--- config.mk ---
export PLATFORM = ihp-sg13g2
export DESIGN_NAME = mem_port_arbiter
export DESIGN_NICKNAME = d
export VERILOG_FILES = /design/src/rtl/mem_port_arbiter_pkg.sv /design/src/rtl/mem_port_arbiter_pick.sv /design/src/rtl/mem_port_arbiter.sv
export SDC_FILE = /design/constraint.sdc
export NUM_CORES = 1
export LEC_CHECK = 0
export BUFFER_PORTS_ARGS = -buffer_cell sg13g2_buf_2
export CORE_MARGIN = 22
export CORE_UTILIZATION = 25
export DETAILED_ROUTE_END_ITERATION = 10
export GPL_TIMING_DRIVEN = 0
export SYNTH_ARGS = -nofsm -noshare
export SYNTH_HDL_FRONTEND = slang
export SYNTH_SLANG_ARGS = --single-unit
--- constraint.sdc ---
create_clock -name clk_i -period 22.8 [get_ports clk_i]
set_input_delay 2.28 -clock clk_i [delete_from_list [all_inputs] [get_ports clk_i]]
set_output_delay 2.28 -clock clk_i [all_outputs]
set_load 0.03 [all_outputs]
--- src/rtl/mem_port_arbiter_pkg.sv ---
// Shared types and defaults for the off-chip memory port arbiter and its cache clients.
package mem_port_arbiter_pkg;

  localparam int unsigned LINE_W_DEF = 256;
  localparam int unsigned ADDR_W_DEF = 32;
  localparam int unsigned TMO_W_DEF  = 8;

  typedef enum logic [1:0] {
    IDLE = 2'd0,
    BUSY = 2'd1,
    DONE = 2'd2
  } arb_state_t;

  typedef enum logic {
    OWN_I = 1'b0,
    OWN_D = 1'b1
  } owner_t;

endpackage

--- src/rtl/mem_port_arbiter_pick.sv ---
// Two-requester selector: grant when either requests; on collision the preferred side (ptr) wins.
module mem_arb_pick
  import mem_port_arbiter_pkg::*;
(
  input  logic i_req,
  input  logic d_req,
  input  logic ptr,
  output logic grant,
  output logic owner
);

  always_comb begin
    grant = i_req | d_req;
    owner = OWN_I;
    if (i_req && d_req) begin
      owner = ptr;
    end else if (d_req) begin
      owner = OWN_D;
    end
  end

endmodule

--- src/rtl/mem_port_arbiter.sv ---
// Single-port off-chip memory arbiter between I-cache and D-cache miss paths, with watchdog.
// Define MEM_ARB_RR_EN for round-robin arbitration; default is fixed D-over-I priority.
module mem_port_arbiter
  import mem_port_arbiter_pkg::*;
#(
  parameter int unsigned LINE_W = LINE_W_DEF,
  parameter int unsigned ADDR_W = ADDR_W_DEF,
  parameter int unsigned TMO_W  = TMO_W_DEF
) (
  input  logic              clk_i,
  input  logic              rst_i,
  input  logic              i_req_i,
  input  logic [ADDR_W-1:0] i_addr_i,
  output logic              i_ack_o,
  input  logic              d_req_i,
  input  logic              d_write_i,
  input  logic [ADDR_W-1:0] d_addr_i,
  input  logic [LINE_W-1:0] d_wdata_i,
  output logic              d_ack_o,
  output logic [LINE_W-1:0] rdata_o,
  output logic              mem_enable_o,
  output logic              mem_write_o,
  output logic [ADDR_W-1:0] mem_addr_o,
  output logic [LINE_W-1:0] mem_data_o,
  input  logic              mem_ack_i,
  input  logic [LINE_W-1:0] mem_data_i,
  output logic              mem_stall_o,
  output logic              tmo_err_o
);

  localparam logic [TMO_W-1:0] TMO_LAST = {{(TMO_W-1){1'b1}}, 1'b0};

  arb_state_t       state;
  owner_t           owner_q;
  logic [TMO_W-1:0] wd_cnt;
  logic             pick_grant;
  logic             pick_owner;
  logic             pick_ptr;

`ifdef MEM_ARB_RR_EN
  owner_t rr_ptr;
  assign pick_ptr = rr_ptr;
`else
  assign pick_ptr = OWN_D;
`endif

  mem_arb_pick u_pick (
    .i_req (i_req_i),
    .d_req (d_req_i),
    .ptr   (pick_ptr),
    .grant (pick_grant),
    .owner (pick_owner)
  );

  // Freeze drops in DONE so the pipeline can consume the returned line that cycle.
  assign mem_stall_o = (i_req_i | d_req_i) & (state != DONE);

  always_ff @(posedge clk_i or posedge rst_i) begin
    if (rst_i) begin
      state        <= IDLE;
      owner_q      <= OWN_I;
      mem_enable_o <= 1'b0;
      mem_write_o  <= 1'b0;
      mem_addr_o   <= '0;
      mem_data_o   <= '0;
      rdata_o      <= '0;
      i_ack_o      <= 1'b0;
      d_ack_o      <= 1'b0;
      wd_cnt       <= '0;
      tmo_err_o    <= 1'b0;
`ifdef MEM_ARB_RR_EN
      rr_ptr       <= OWN_I;
`endif
    end else begin
      case (state)
        IDLE: begin
          if (pick_grant) begin
            owner_q      <= owner_t'(pick_owner);
            mem_enable_o <= 1'b1;
            wd_cnt       <= '0;
            state        <= BUSY;
            if (pick_owner == OWN_D) begin
              mem_write_o <= d_write_i;
              mem_addr_o  <= d_addr_i;
              mem_data_o  <= d_wdata_i;
            end else begin
              mem_write_o <= 1'b0;
              mem_addr_o  <= i_addr_i;
              mem_data_o  <= '0;
            end
          end
        end
        BUSY: begin
          if (mem_ack_i) begin
            rdata_o      <= mem_data_i;
            mem_enable_o <= 1'b0;
            i_ack_o      <= (owner_q == OWN_I);
            d_ack_o      <= (owner_q == OWN_D);
            state        <= DONE;
          end else if (wd_cnt != '1) begin
            // Saturating count; the error flag sets on the same edge the count reaches all-ones.
            wd_cnt <= wd_cnt + 1'b1;
            if (wd_cnt == TMO_LAST) begin
              tmo_err_o <= 1'b1;
            end
          end
        end
        DONE: begin
          i_ack_o <= 1'b0;
          d_ack_o <= 1'b0;
          state   <= IDLE;
`ifdef MEM_ARB_RR_EN
          rr_ptr  <= (owner_q == OWN_I) ? OWN_D : OWN_I;
`endif
        end
        default: state <= IDLE;
      endcase
    end
  end

endmodule

==> flow_summary.ini <==
[timing]
setup_viol = 0
post-route-period-util = 0.217
max_slew_margin = 0.810
clock.fmax_mhz = 202
tns_ps = 0
fin_worst_skew_ps = 13.4
report.final.slew_viol_count = 0
rsz0062_at_grt = no
drv_fanout = 1
hold_violations = 0
period_needed_ps = 4940
tightest_slew_ps = 478

[final_layout]
fin_util = 0.356
antenna_cells = 0
drive_above_1_share = 0.434
area_growth_pct = 40.8
fill_cells = 9732
nets = 3630

[drt]
wl_per_cell_um = 55.6
drtAntennaViolNets = 0
metal2Wirelength_mm = 88.6
via_per_inst = 6.11
drt-initial-drc-count = 1285
first_pass_iters = 4
drc = 0
wl_mm = 170
wl_metal3_mm = 75.7
vias = 18700
wl_metal4_mm = 4.81

[worst_setup_path]
crit_fanout = 5
required_ps = 20520
r2r_slack_ps = 20800
critical_path_class = in -> out
worstPathArrival_ps = 2660
start_kind = input pin
cp-end-kind = primary output

[place]
dpl.hpwl_mm = 149
io_buffers = 1130
place_congestion = 0.704

[yosys]
synth_seq_cells = 560
synth_cell_types = 28
yosys-top-cells-count = dfrbpq_1 (560), inv_1 (267), a22oi_1 (260)
netlist_area_mm2 = 0.0394
synth_most_common_cell = dfrbpq_1
synth_warnings = 1
synth_nets = 2215
synth_area_leader_cell = dfrbpq_1
netlist_top_cells_area = dfrbpq_1 (70%), mux2_1 (12%), a22oi_1 (7.2%)
syn_inst = 1633
ys_seq_area_frac = 0.697
synthFlopType = dfrbpq_1
avgSynthCellArea_um2 = 24.1
yosysTopAreaCellShare = 0.697

[status]
violations = fanout limit
status = finished with violations

[floorplanning]
pin_count = 1132
num_rows = 104
coreArea_mm2 = 0.156
tap-cell-count = 0
initial_core_util = 0.253
die_w_um = 441
die_height_um = 441
dieArea_mm2 = 0.194

[pwr]
intPower_mw = 2.99
p_comb_frac = 0.307
pwr-share-seq = 0.476
ir_drop_mv = 0.960
p_leak_nw = 6710
power.switching_fraction = 0.307
pwr-share-clk = 0.217
p_switching_mw = 1.33
power.density_mw_per_mm2 = 78.0

[clocking]
cts_made_buffers = 87
cts_tree = built
cts_resized = 0
clkLatencyLatePin_ps = 350
cts_root_buffer = buf_16
cts.path.max_buffers = 3
clk_pin_slew_ps = 20
holdBufCountCts = 0
cts_setup_buffers = 0
htree_levels = 4
cts.sinks = 560

[hold_path]
hp-class = reg -> reg

[grt]
antenna_found_initial = 12
gr-total-overflow = 0
track_usage = 0.109
grt_max_degree = 17
grt_pass1_vias = 19500
grt_pass1_wl_mm = 217

[flow_run]
drv_cap = 0
[per-layer routing]
metal | up-vias | GRT usage | share of wire
Metal4 | 34 | 0.00491 | 0.028
Metal3 | 464 | 0.177 | 0.45
Metal5 | - | 0.00128 | 0.0043
Metal1 | 8918 | - | -
Metal2 | 9247 | 0.263 | 0.52
[power groups by stage]
| stage | logic [mW] | registers, mW | clock network (mW) |
|---|---|---|---|
| global route | 1.41 | 2.09 | 0.974 |
| global placement | 1.31 | 2.14 | 0 |
| finish | 1.33 | 2.06 | 0.937 |
| CTS | 1.35 | 2.06 | 0.939 |
| detailed placement | 1.35 | 2.06 | 0 |
| floorplan | 0.312 | 2.48 | 0 |
[sequential cells by signal, summed over array words and instances (netlist names)]
| signal | count |
|---|---|
| d_ack_o | 1 |
| i_ack_o | 1 |
| mem_addr_o | 32 |
| mem_data_o | 256 |
| mem_enable_o | 1 |
| mem_write_o | 1 |
| owner_q | 1 |
| rdata_o | 256 |
| state | 2 |
| tmo_err_o | 1 |
| wd_cnt | 8 |
[critical path, stage by stage]
cell and delay (ps):
buf_2 90, nor2_2 60, a21oi_1 70, buf_2 160
[worst paths after layout]
kind / end / cells after the start / from
max in group asynchronous: rdata_o[11] / 9 / rst_i
worst max register to register: rdata_o[7] / 10 / state[1]
min in group asynchronous: mem_data_o[225] / 4 / rst_i
worst min-delay path: mem_addr_o[27] / 2 / mem_addr_o[27]
worst min register to register: mem_addr_o[27] / 2 / mem_addr_o[27]
worst max-delay path: mem_stall_o / 4 / d_req_i
[kinds of logic (layout without fill, tap and decap cells)]
kind of cell | Yosys count | count (layout) | share of synthesized area
DFF | 560 | 560 | 0.697
buffers and inverters | 373 | 1796 | 0.0711
AOI/OAI and AO/OA | 344 | 344 | 0.0914
muxes | 256 | 256 | 0.118
and+or+nand+nor | 100 | 100 | 0.0227
[per-stage QoR]
step	instances	setup slack (ps)	total power [mW]	area, µm²	hold WS [ps]
global placement	2763	6940	3.45	49600	271
global route	3056	17810	4.47	55400	298
floorplan	1633	10910	2.79	39400	279
finish	3056	17860	4.32	55400	279
CTS	3056	17850	4.35	55400	283
detailed placement	2959	17850	3.41	51100	276
[cell usage in the layout (no fill, tap or decap), drive strengths merged]
cell type,netlist,layout
a21o,1,1
a21oi,40,40
a22oi,260,260
and2,5,5
and4,2,2
buf,106,1529
dfrbpq,560,560
inv,267,267
mux2,256,256
nand2,35,35
nand2b,2,2
nand3,2,2
nand3b,2,2
nand4,4,4
nor2,5,5
nor2b,34,34
nor3,4,4
nor4,2,2
o21ai,43,43
or2,1,1
or3,2,2
[final cells by class]
type,instances,area (µm²),area share
buffer,106,1340,0.0242
clock buffer,97,4400,0.0793
inverter,267,1450,0.0262
multi-input combinational,700,9140,0.165
sequential,560,27400,0.495
timing repair buffer,1326,11700,0.211
Power figures use the tool's default switching activity.
